<file path="src/rtl/serial_frame_deserializer.sv">
// Start/data/parity/stop serial receiver with a one-word valid/ready output buffer.
// Parity and framing errors and overruns are flagged per frame.
module serial_frame_deserializer #(
  parameter int WIDTH     = 8,
  parameter int PARITY_EN = 1,
  parameter int ODD       = 0
) (
  input  logic             clock,
  input  logic             Rst,
  input  logic             D,
  output logic [WIDTH-1:0] data,
  output logic             valid,
  input  logic             ready,
  output logic             parity_err,
  output logic             frame_err,
  output logic             overrun
);

  localparam int CW = $clog2(WIDTH);
  localparam logic [CW-1:0] LAST = CW'(WIDTH - 1);

  typedef enum logic [2:0] {IDLE, DATA, PARITY, STOP, BREAK} state_t;

  state_t           state, nxt;
  logic [CW-1:0]    cnt;
  logic [WIDTH-1:0] sreg;
  logic             par_bit;
  logic             stop_good, stop_bad, par_calc, load;

  always_ff @(posedge clock or posedge Rst) begin
    if (Rst) state <= IDLE;
    else     state <= nxt;
  end

  always_comb begin
    nxt = state;
    case (state)
      IDLE:    if (!D) nxt = DATA;
      DATA:    if (cnt == LAST) nxt = (PARITY_EN != 0) ? PARITY : STOP;
      PARITY:  nxt = STOP;
      STOP:    nxt = D ? IDLE : BREAK;
      BREAK:   if (D) nxt = IDLE;
      default: nxt = IDLE;
    endcase
  end

  assign stop_good = (state == STOP) && D;
  assign stop_bad  = (state == STOP) && !D;
  assign par_calc  = (PARITY_EN != 0) && ((^sreg ^ par_bit) != (ODD != 0));
  // A finished word may only be taken if the buffer is empty or draining this edge.
  assign load      = stop_good && (!valid || ready);

  always_ff @(posedge clock or posedge Rst) begin
    if (Rst) begin
      cnt        <= '0;
      sreg       <= '0;
      par_bit    <= 1'b0;
      data       <= '0;
      valid      <= 1'b0;
      parity_err <= 1'b0;
      frame_err  <= 1'b0;
      overrun    <= 1'b0;
    end else begin
      frame_err <= stop_bad;
      overrun   <= stop_good && valid && !ready;
      case (state)
        IDLE:    cnt <= '0;
        DATA: begin
          // LSB first: shifting right leaves the first bit in bit 0 after WIDTH shifts.
          sreg <= {D, sreg[WIDTH-1:1]};
          cnt  <= cnt + 1'b1;
        end
        PARITY:  par_bit <= D;
        default: ;
      endcase
      if (load) begin
        data       <= sreg;
        parity_err <= par_calc;
        valid      <= 1'b1;
      end else if (valid && ready) begin
        valid <= 1'b0;
      end
    end
  end

endmodule

</file>
<file path="config.mk">
export PLATFORM = ihp-sg13g2
export DESIGN_NAME = serial_frame_deserializer
export DESIGN_NICKNAME = d
export VERILOG_FILES = /design/src/rtl/serial_frame_deserializer.sv
export SDC_FILE = /design/constraint.sdc
export NUM_CORES = 1
export LEC_CHECK = 0
export BUFFER_PORTS_ARGS = -buffer_cell sg13g2_buf_4
export CORE_UTILIZATION = 42
export CTS_BUF_LIST = sg13g2_buf_2
export DETAILED_ROUTE_END_ITERATION = 12
export MAX_ROUTING_LAYER = Metal4
export PLACE_DENSITY = 0.69
export SLEW_MARGIN = 20
export SYNTH_ARGS = -nofsm -noshare
export SYNTH_HDL_FRONTEND = slang
export SYNTH_SLANG_ARGS = --single-unit
</file>
<file path="constraint.sdc">
create_clock -name clock -period 1.4 [get_ports clock]
set_clock_uncertainty 0.05 [all_clocks]
set_input_delay 0.28 -clock clock [delete_from_list [all_inputs] [get_ports clock]]
set_output_delay 0.28 -clock clock [all_outputs]
set_load 0.005 [all_outputs]
</file>
Yosys cells after proc, flatten, opt, wreduce, memory -nomap -nowiden
Index checks and enable logic that the tools add are counted.
{"block": "op_classes", "n_shift": 0, "mux": 8, "n_eq_ne": 8, "order_cmp": 0, "div_mod_pow": 0, "n_reduce_logical": 15, "n_mul": 0, "bitwise_logic": 1, "n_addsub": 1}
{"operator": "one-hot mux 3 bit (5 select lines)", "n": 1}
{"operator": "2-to-1 mux 3 bit", "n": 4}
{"operator": "XOR reduction 8 bit", "n": 1}
{"operator": "equality test 3 x 2 -> 1 bit (second input constant)", "n": 2}
{"operator": "equality test 3 bit (second input constant)", "n": 2}
{"operator": "logical AND 1 bit", "n": 6}
{"operator": "!= test 2 bit (second input constant)", "n": 3}
{"operator": "one-hot mux 3 bit (2 select lines)", "n": 1}
{"operator": "nonzero test 2 bit", "n": 2}
{"operator": "adder 3 x 1 -> 3 bit (second input constant)", "n": 1}
{"operator": "equality test 3 x 1 -> 1 bit (second input constant)", "n": 1}
{"operator": "zero test 1 bit", "n": 3}
{"operator": "zero test 3 bit", "n": 1}
{"operator": "AND reduction 3 bit", "n": 1}
{"operator": "2-to-1 mux 1 bit", "n": 2}
{"operator": "logical OR 1 bit", "n": 1}
{"operator": "XOR 1 bit", "n": 1}
{"block": "word_totals", "latch_bits": 0, "input_bits": 4, "n_memories": 0, "out_inout_bits": 12, "romBits": 0, "register_bits": 27, "mem_bits_rw": 0, "word_cells": 42}

Logic depth before layout (Yosys ltp)
Gate-level depths: netlist of run 1.
{"block": "depth", "word_depth": 4, "ltp_mapped": 6, "ltp_nobuf": 5}

Worst setup path before layout of run 1
OpenSTA, ideal clock, no wires.
{"block": "synth_path", "path_kind": "register to register", "startpoint": "reg state[0]", "endpoint": "reg data[1]", "arrival_ns": 0.791, "path_stages_with_launch": 7, "path_buffers": 1, "slack_ns": 0.437, "t_required_ns": 1.228, "period_less_slack_ns": 0.963, "setup_ns": 0.122, "cell_sequence": "dfrbpq_1 inv_8 nor2_2 nand3_1 nor2b_2 buf_8 mux2_1"}
{"block": "synth_via", "elab_chain_cells": 3}
{"item": "from (decl)", "line": "24", "rtl": "state_t state, nxt;"}
{"item": "from (signal assigned)", "line": "32", "rtl": "else state <= nxt;"}
{"item": "equality test 3 x 2 -> 1 bit", "line": "47", "rtl": "assign stop_good = (state == STOP) && D;"}
{"item": "logical AND 1 bit", "line": "47"}
{"item": "logical AND 1 bit", "line": "51", "rtl": "assign load = stop_good && (!valid || ready);"}
{"item": "to (signal assigned)", "line": "77", "rtl": "data <= sreg;"}
{"item": "to (decl)", "line": "11", "rtl": "output logic [WIDTH-1:0] data,"}
Every way passes these cells.
A chain may end at the register's enable or synchronous reset.

Worst setup path after layout of run 1
{"block": "layout_path", "startpoint": "reg state[0]", "endpoint": "reg data[5]"}
Same word-level chain as after synthesis.

==> results of run 1 <==
[logic make-up after synthesis]
family	after synthesis	share of synthesized area [%]
flip-flops	27	61.5
AND/OR/NAND/NOR	21	8.85
multiplexers	18	15.2
AO/OA/AOI/OAI	11	4.64
XOR/XNOR	8	5.40
buffers and inverters	7	4.47
[critical path, delay by kind of cell (launching register included)]
| kind | cells | cell delay (ps) |
|---|---|---|
| and+or+nand+nor | 3 | 300 |
| DFF | 1 | 270 |
| buffers and inverters | 2 | 220 |
| muxes | 1 | 190 |
[final cells by class]
type,instances,area (um2),area share [%]
multi-input combinational,58,733,30.4
clock buffer,5,45.4,1.88
sequential,27,1320,54.9
timing repair buffer,22,270,11.2
clock inverter,1,5.44,0.226
inverter,4,34.5,1.43
[layout by cell type, fill, tap and decap left out, drive strengths merged]
| cell type | count |
|---|---|
| nor2 | 7 |
| nand4 | 1 |
| nand3 | 4 |
| nand2b | 1 |
| nor4 | 2 |
| a21oi | 6 |
| inv | 5 |
| dfrbpq | 27 |
| nand2 | 4 |
| nor2b | 1 |
| mux2 | 18 |
| xor2 | 2 |
| xnor2 | 6 |
| nor3 | 1 |
| buf | 27 |
| o21ai | 5 |
[report_power, final]
part	total, uW	switching, uW	internal (uW)
Clock	228	154	74.0
Sequential	1630	169	1460
Combinational	721	258	462
[path summary, 6_finish.rpt]
kind                            slack, ps         to  cells past startpoint  startpoint
worst max-delay path                  260    data[5]                      6    state[0]
worst min-delay path                  160  frame_err                      2           D
worst max register to register        260    data[5]                      6    state[0]
worst min register to register        280    data[0]                      1     data[0]
max in group asynchronous             680    sreg[2]                      3         Rst
min in group asynchronous             320    data[4]                      2         Rst
[flip-flops by register name (all words and copies together), names as in the netlist, 3 cells and up]
| signal | cells |
|---|---|
| cnt | 3 |
| data | 8 |
| sreg | 8 |
| state | 3 |
[per-stage QoR]
stage / setup WS (ps) / hold slack, ps / cell area [um2]
floorplan: 397 / 242 / 2150
global placement: 293 / 258 / 2360
detailed placement: 277 / 255 / 2360
CTS: 240 / 147 / 2410
global route: 164 / 127 / 2410
finish: 256 / 156 / 2410
[metal layers]
metal / track usage [%] / up-vias
Metal3: 5.78 / 8
Metal4: 0 / 0
Metal5: - / -
Metal1: - / 389
Metal2: 11.6 / 299
==> flow_metrics.py, run 1 <==
metrics = {
    "outcome": {
        "status": "finished clean",
    },
    "synth": {
        "synth_ff_type": "dfrbpq_1",
        "ys.warnings.count": 1,
        "synth_top_area_share_pct": 61.5,
        "syn_area_per_cell_um2": 23.4,
        "synth_area_leaders": "dfrbpq_1 (61%), mux2_1 (15%), xnor2_1 (4.0%), a21oi_1 (2.5%), buf_8 (2.2%)",
        "synthDistinctLibCells": 19,
        "synth_most_common_cell": "dfrbpq_1",
        "netlist_instances": 92,
        "synth_largest_area_cell": "dfrbpq_1",
        "yosysSeqAreaShare_pct": 61.5,
        "synth_fp_nets": 96,
        "synthTopCellsByCount": "dfrbpq_1 (27), mux2_1 (18), a21oi_1 (6), nor2_1 (6), xnor2_1 (6)",
        "synth-seq-cells": 27,
        "syn_area_um2": 2150,
    },
    "die": {
        "dieWidth_um": 107,
        "start_util_pct": 44.5,
        "ioPinCount": 16,
        "die_h_um": 107,
        "fp-row-count": 18,
        "dieArea_um2": 11400,
        "taps": 0,
        "core-area_um2": 4830,
    },
    "setup_path": {
        "cpPeakStageDelay_ps": 270,
        "end_kind": "flip-flop",
        "critPathKind": "flip-flop to flip-flop",
        "path_cells": "inv_8 -> nor2_2 -> nand3_1 -> nor2b_2 -> buf_2 -> mux2_1",
        "cp_slowest_cell": "dfrbpq_1",
        "cp-start-kind": "flip-flop",
        "worstPathRequired_ps": 1460,
        "cp.arrival_ps": 1200,
        "worst-path-max-fanout": 8,
    },
    "clock_tree": {
        "path_clk_slew_ps": 70,
        "clk_path_buf_depth": 2,
        "h-tree-depth": 2,
        "cts.sinks": 27,
        "cts_root_buf": "buf_2",
        "cts-buffers-inserted": 5,
        "cts_setup_buffers": 0,
        "cts.repair.resized": 0,
        "cts_tree": "done",
        "hold_buffers": 0,
        "insertion_delay_ps": 220,
    },
    "grt": {
        "grt_use_total_pct": 5.80,
        "grt_pass1_vias": 763,
        "grt_max_degree": 9,
        "antenna_found_initial": 0,
        "overflow": 0,
        "grt_pass1_wl_um": 4860,
    },
    "cells_and_area": {
        "final_cell_count_no_fill": 117,
        "final_util_pct": 49.9,
        "areaGrowthSynthToFinish_pct": 12.1,
        "post_route_cells_drive_above_1_share_pct": 21.4,
        "antenna_cells": 0,
        "layout.nets": 122,
        "fill_cells": 272,
    },
    "place": {
        "dp.cells": 111,
        "dp_hpwl_um": 2150,
        "gp_congestion": 0.585,
        "io_buffers": 15,
    },
    "routing": {
        "dr_wl_metal3_um": 1190,
        "wl_metal4_um": 35,
        "wl_per_cell_um": 24.8,
        "drt_iter0_drc": 60,
        "avgViaCountPerCell": 5.95,
        "routed.top_layer": "Metal4",
        "ant_nets": 0,
        "wl_metal2_um": 1680,
        "wl_um": 2910,
        "drtPass1Iterations": 4,
        "vias": 696,
        "drc": 0,
    },
    "sta": {
        "hold_viol_final": 0,
        "max_freq_mhz": 874,
        "setup_viol": 0,
        "worst_pin_slew_ps": 361,
        "tns_ps": 0,
        "maxSlewViolCount": 0,
        "min_period_over_period_pct": 81.7,
        "slew_headroom_pct": 85.6,
        "rsz0062_at_grt": "no",
        "fanout_violations": 0,
        "min_period_ps": 1140,
    },
    "pwr": {
        "ir_worst_vdd_v": 0.00559,
        "leakagePower_uw": 0.166,
        "powerDensity_nw_per_um2": 1070,
        "power_uw": 2580,
    },
    "min_path": {
        "min_path_type": "input port to flip-flop",
    },
    "flow_run": {
        "cap_violations": 0,
    },
}
(Power assumes the default switching activity.)
==> inputs of run 2 (changes only) <==
Settings changed: PLACE_DENSITY 0.69 to 0.71.
Clock period 1.4 ns to 1 ns, I/O delays scaled along.
==> flow_metrics.py, run 2 (synthesis results as in run 1) <==
metrics = {
    "routing": {
        "ant_nets": 0,
        "avgViaCountPerCell": 5.75,
        "drc": 0,
        "wl_um": 2880,
        "drt_iter0_drc": 26,
        "drtPass1Iterations": 4,
        "wl_per_cell_um": 23.0,
        "vias": 719,
    },
    "sta": {
        "worst_pin_slew_ps": 201,
        "min_period_over_period_pct": 96.8,
        "maxSlewViolCount": 0,
        "min_period_ps": 968,
        "setup_ws_ps": 32.4,
        "setup_viol": 0,
        "slew_headroom_pct": 92.0,
        "max_freq_mhz": 1030,
        "hold_viol_final": 0,
        "rsz0062_at_grt": "yes",
        "tns_ps": 0,
        "fanout_violations": 0,
    },
    "setup_path": {
        "cp-start-kind": "flip-flop",
        "cp.arrival_ps": 1000,
        "end_kind": "flip-flop",
        "critPathKind": "flip-flop to flip-flop",
        "worst-path-max-fanout": 7,
        "worstPathRequired_ps": 1030,
    },
    "pwr": {
        "switching_share_pct": 21.8,
        "net-switching-power_uw": 801,
        "ir_worst_vdd_v": 0.00938,
        "pwr-share-comb_pct": 30.1,
        "power.share.sequential_pct": 61.5,
        "power_frac_clock_pct": 8.4,
        "leakagePower_uw": 0.163,
        "intPower_uw": 2870,
        "powerDensity_nw_per_um2": 1460,
    },
    "grt": {
        "grt_pass1_vias": 779,
        "antenna_found_initial": 0,
        "grt_max_degree": 9,
        "grt_pass1_wl_um": 4750,
        "overflow": 0,
        "grt_use_total_pct": 5.53,
    },
    "die": {
        "taps": 0,
        "start_util_pct": 44.5,
        "fp-row-count": 18,
        "core-area_um2": 4830,
        "die_h_um": 107,
        "dieArea_um2": 11400,
        "ioPinCount": 16,
        "dieWidth_um": 107,
    },
    "flow_run": {
        "cap_violations": 0,
    },
    "min_path": {
        "min_path_type": "input port to flip-flop",
    },
    "clock_tree": {
        "clk_path_buf_depth": 2,
        "cts.sinks": 27,
        "hold_buffers": 0,
        "cts_tree": "done",
        "cts-buffers-inserted": 5,
        "cts_root_buf": "buf_2",
        "path_clk_slew_ps": 80,
        "insertion_delay_ps": 200,
        "h-tree-depth": 2,
    },
    "outcome": {
        "status": "finished clean",
    },
    "place": {
        "dp_hpwl_um": 2200,
        "place_ws_ps": 11.3,
        "io_buffers": 15,
        "gp_congestion": 0.567,
        "dp.cells": 117,
    },
    "cells_and_area": {
        "areaGrowthSynthToFinish_pct": 17.2,
        "largestRegisters": "data (8), sreg (8)",
        "final_cell_count_no_fill": 125,
        "post_route_cells_drive_above_1_share_pct": 25.6,
        "layout_common_cells": "dfrbpq_1 (25), mux2_1 (18), buf_4 (17)",
        "layout.nets": 130,
        "antenna_cells": 0,
        "layout_commonest_cell": "dfrbpq_1",
    },
}
-- run 2: changes by cell type in the layout (fill, tap and decap cells not counted), sizes merged --
| cell | delta |
|---|---|
| buf | +8 |
-- run 2: final cells by class --
type                            count  area [um2]
Sequential cell                    27        1330
Inverter                            4        34.5
Timing Repair Buffer               30         377
Fill cell                         257        2310
Clock buffer                        5        45.4
Clock inverter                      1        5.44
Multi-Input combinational cell     58         733
-- run 2: what timing repair did --
action | CTS | global route
pin swaps | 0 | 2
endpoints found under the hold margin | 0 | 0
setup buffers | 0 | 2
endpoints found under the setup margin | 9 | 10
gates resized for setup | 1 | 2
-- run 2: layer usage --
layer	global-route usage (%)	share of wire [%]	vias to the layer above	routed length [um]
Metal5	-	0	-	0
Metal4	0	1.8	0	52
Metal3	5.84	41	10	1170
Metal2	10.6	58	304	1660
Metal1	-	-	405	-
-- run 2: worst max-delay path, cell delays in order (launching register included) --
cell and delay, ps:
dfrbpq_1 230, buf_1 150, nor2_1 130, nand4_1 190, a21oi_1 110
-- run 2: power by group through the flow --
stage | logic [uW] | registers (uW) | clock network (uW)
detailed placement | 1100 | 2300 | 0
global placement | 1100 | 2280 | 0
floorplan | 744 | 2250 | 0
CTS | 1110 | 2260 | 322
global route | 1230 | 2300 | 358
finish | 1100 | 2260 | 308
-- run 2: stage by stage --
stage | util [%] | instance area (um2) | hold WS (ps) | power (uW)
6_report | 52.2 | 2520 | 86.6 | 3670
5_1_grt | 52.2 | 2520 | 74.4 | 3890
4_1_cts | 51.8 | 2500 | 77.1 | 3690
3_5_place_dp | 50.7 | 2450 | 264 | 3400
3_3_place_gp | 50.7 | 2450 | 261 | 3380
2_1_floorplan | - | 2150 | 203 | 2990
-- run 2: path summary, 6_finish.rpt --
path | from | to | slack (ps) | depth (start not counted)
max | state[1] | state[1] | 30 | 4
min | D | state[2] | 90 | 2
max reg2reg | state[1] | state[1] | 30 | 4
min reg2reg | data[5] | data[5] | 280 | 1
max in group asynchronous | Rst | sreg[6] | 410 | 3
min in group asynchronous | Rst | data[4] | 310 | 2
==> inputs of run 3 (changes only) <==
Settings changed: CORE_ASPECT_RATIO from default to 1.2, CORE_MARGIN from default to 20, CTS_BUF_LIST sg13g2_buf_2 to default.
==> flow_metrics.py, run 3 (synthesis results as in run 1) <==
metrics = {
    "sta": {
        "setup_viol": 0,
        "min_period_over_period_pct": 95.2,
        "rsz0062_at_grt": "no",
        "fanout_violations": 0,
        "tns_ps": 0,
        "hold_viol_final": 0,
        "max_freq_mhz": 1050,
        "slew_headroom_pct": 90.3,
        "min_period_ps": 952,
        "maxSlewViolCount": 0,
        "worst_pin_slew_ps": 243,
    },
    "routing": {
        "vias": 715,
        "drt_iter0_drc": 28,
        "wl_per_cell_um": 22.9,
        "drc": 0,
        "avgViaCountPerCell": 5.67,
        "ant_nets": 0,
        "drtPass1Iterations": 4,
        "wl_um": 2890,
    },
    "pwr": {
        "intPower_uw": 2930,
        "switching_share_pct": 22.0,
        "power_uw": 3760,
        "net-switching-power_uw": 827,
        "power.share.sequential_pct": 60.8,
        "power_frac_clock_pct": 10.6,
        "leakagePower_uw": 0.164,
        "pwr-share-comb_pct": 28.5,
        "powerDensity_nw_per_um2": 1460,
        "ir_worst_vdd_v": 0.00936,
    },
    "die": {
        "start_util_pct": 43.9,
        "fp-row-count": 20,
        "ioPinCount": 16,
        "taps": 0,
        "die_h_um": 118,
        "core-area_um2": 4900,
        "dieArea_um2": 12500,
        "dieWidth_um": 105,
    },
    "grt": {
        "metal3_usage_pct": 5.12,
        "grt_use_metal4_pct": 0,
        "grt_use_total_pct": 5.01,
        "grt_max_degree": 9,
        "grt_pass1_vias": 768,
        "antenna_found_initial": 0,
        "grt_pass1_wl_um": 4740,
        "grt_most_used_layer": "Metal2",
        "overflow": 0,
        "gr-usage-metal2_pct": 9.87,
    },
    "clock_tree": {
        "cts.sinks": 27,
        "hold_buffers": 0,
        "clk_path_buf_depth": 2,
        "path_clk_slew_ps": 50,
        "cts_root_buf": "buf_4",
        "insertion_delay_ps": 190,
        "cts-buffers-inserted": 5,
        "h-tree-depth": 2,
        "cts_tree": "done",
    },
    "flow_run": {
        "cap_violations": 0,
    },
    "cells_and_area": {
        "areaGrowthSynthToFinish_pct": 19.4,
        "antenna_cells": 0,
        "post_route_cells_drive_above_1_share_pct": 23.0,
        "layout_common_cells": "dfrbpq_1 (26), buf_4 (20), mux2_1 (18)",
        "finish.instance_area_um2": 2570,
        "layout_commonest_cell": "dfrbpq_1",
        "largestRegisters": "data (8), sreg (8)",
        "layout.nets": 131,
        "fill_cells": 264,
    },
    "place": {
        "gp_congestion": 0.580,
        "dp_hpwl_um": 2250,
        "place_area_um2": 2470,
        "io_buffers": 15,
    },
    "min_path": {
        "min_path_type": "input port to flip-flop",
    },
    "setup_path": {
        "end_kind": "flip-flop",
        "worst-path-max-fanout": 8,
        "worstPathRequired_ps": 1030,
        "critPathTopFamily": "simple AND/OR/NAND/NOR gates",
        "critPathKind": "flip-flop to flip-flop",
        "cp-start-kind": "flip-flop",
        "cpPeakStageDelay_ps": 230,
        "cp_slowest_cell": "dfrbpq_2",
        "path_cells": "inv_8 -> nor2_2 -> nand3_1 -> nor2b_2 -> buf_8 -> mux2_1",
        "worst-path-buf-inv": 2,
        "cp.arrival_ps": 980,
    },
    "outcome": {
        "status": "finished clean",
    },
}
==> run 3: metrics by stage <==
step	setup slack [ps]	hold WS, ps	instances	utilization (%)
CTS	24.7	93.4	124	52.1
detailed placement	0.204	264	118	50.5
global route	2.88	95.4	126	52.4
floorplan	37.2	203	92	-
global placement	32.1	258	118	50.5
finish	48.4	100	126	52.4
==> run 3: power groups by stage <==
stage          sequential [uW]  clock (uW)  combinational, uW
2_1_floorplan             2250           0                744
3_3_place_gp              2300           0               1050
3_5_place_dp              2320           0               1070
4_1_cts                   2300         416               1080
5_1_grt                   2330         452               1170
6_report                  2290         400               1070
==> run 3: timing repair <==
item | 4_1_cts | 5_1_grt
setup buffers | 0 | 2
setup endpoints to repair | 8 | 8
gates resized for setup | 1 | 0
pin swaps | 0 | 2
==> run 3: layer usage <==
layer	vias to the layer above	wire, um
Metal5	-	0
Metal1	406	-
Metal4	0	14
Metal3	6	1140
Metal2	303	1730
==> run 3: cell type report <==
class / count / area, um2 / area share (%)
multi-input combinational: 58 / 733 / 28.5
timing repair buffer: 31 / 399 / 15.5
inverter: 4 / 34.5 / 1.34
clock buffer: 5 / 72.6 / 2.82
sequential: 27 / 1320 / 51.6
clock inverter: 1 / 5.44 / 0.212
==> run 3: worst paths after layout <==
kind	from	endpoint	slack, ps	cells after the start
worst min register to register	valid	overrun	260	2
max in group asynchronous	Rst	sreg[3]	420	3
min in group asynchronous	Rst	sreg[1]	360	2
worst max-delay path	state[0]	data[4]	50	6
worst min-delay path	D	state[2]	100	2
worst max register to register	state[0]	data[4]	50	6
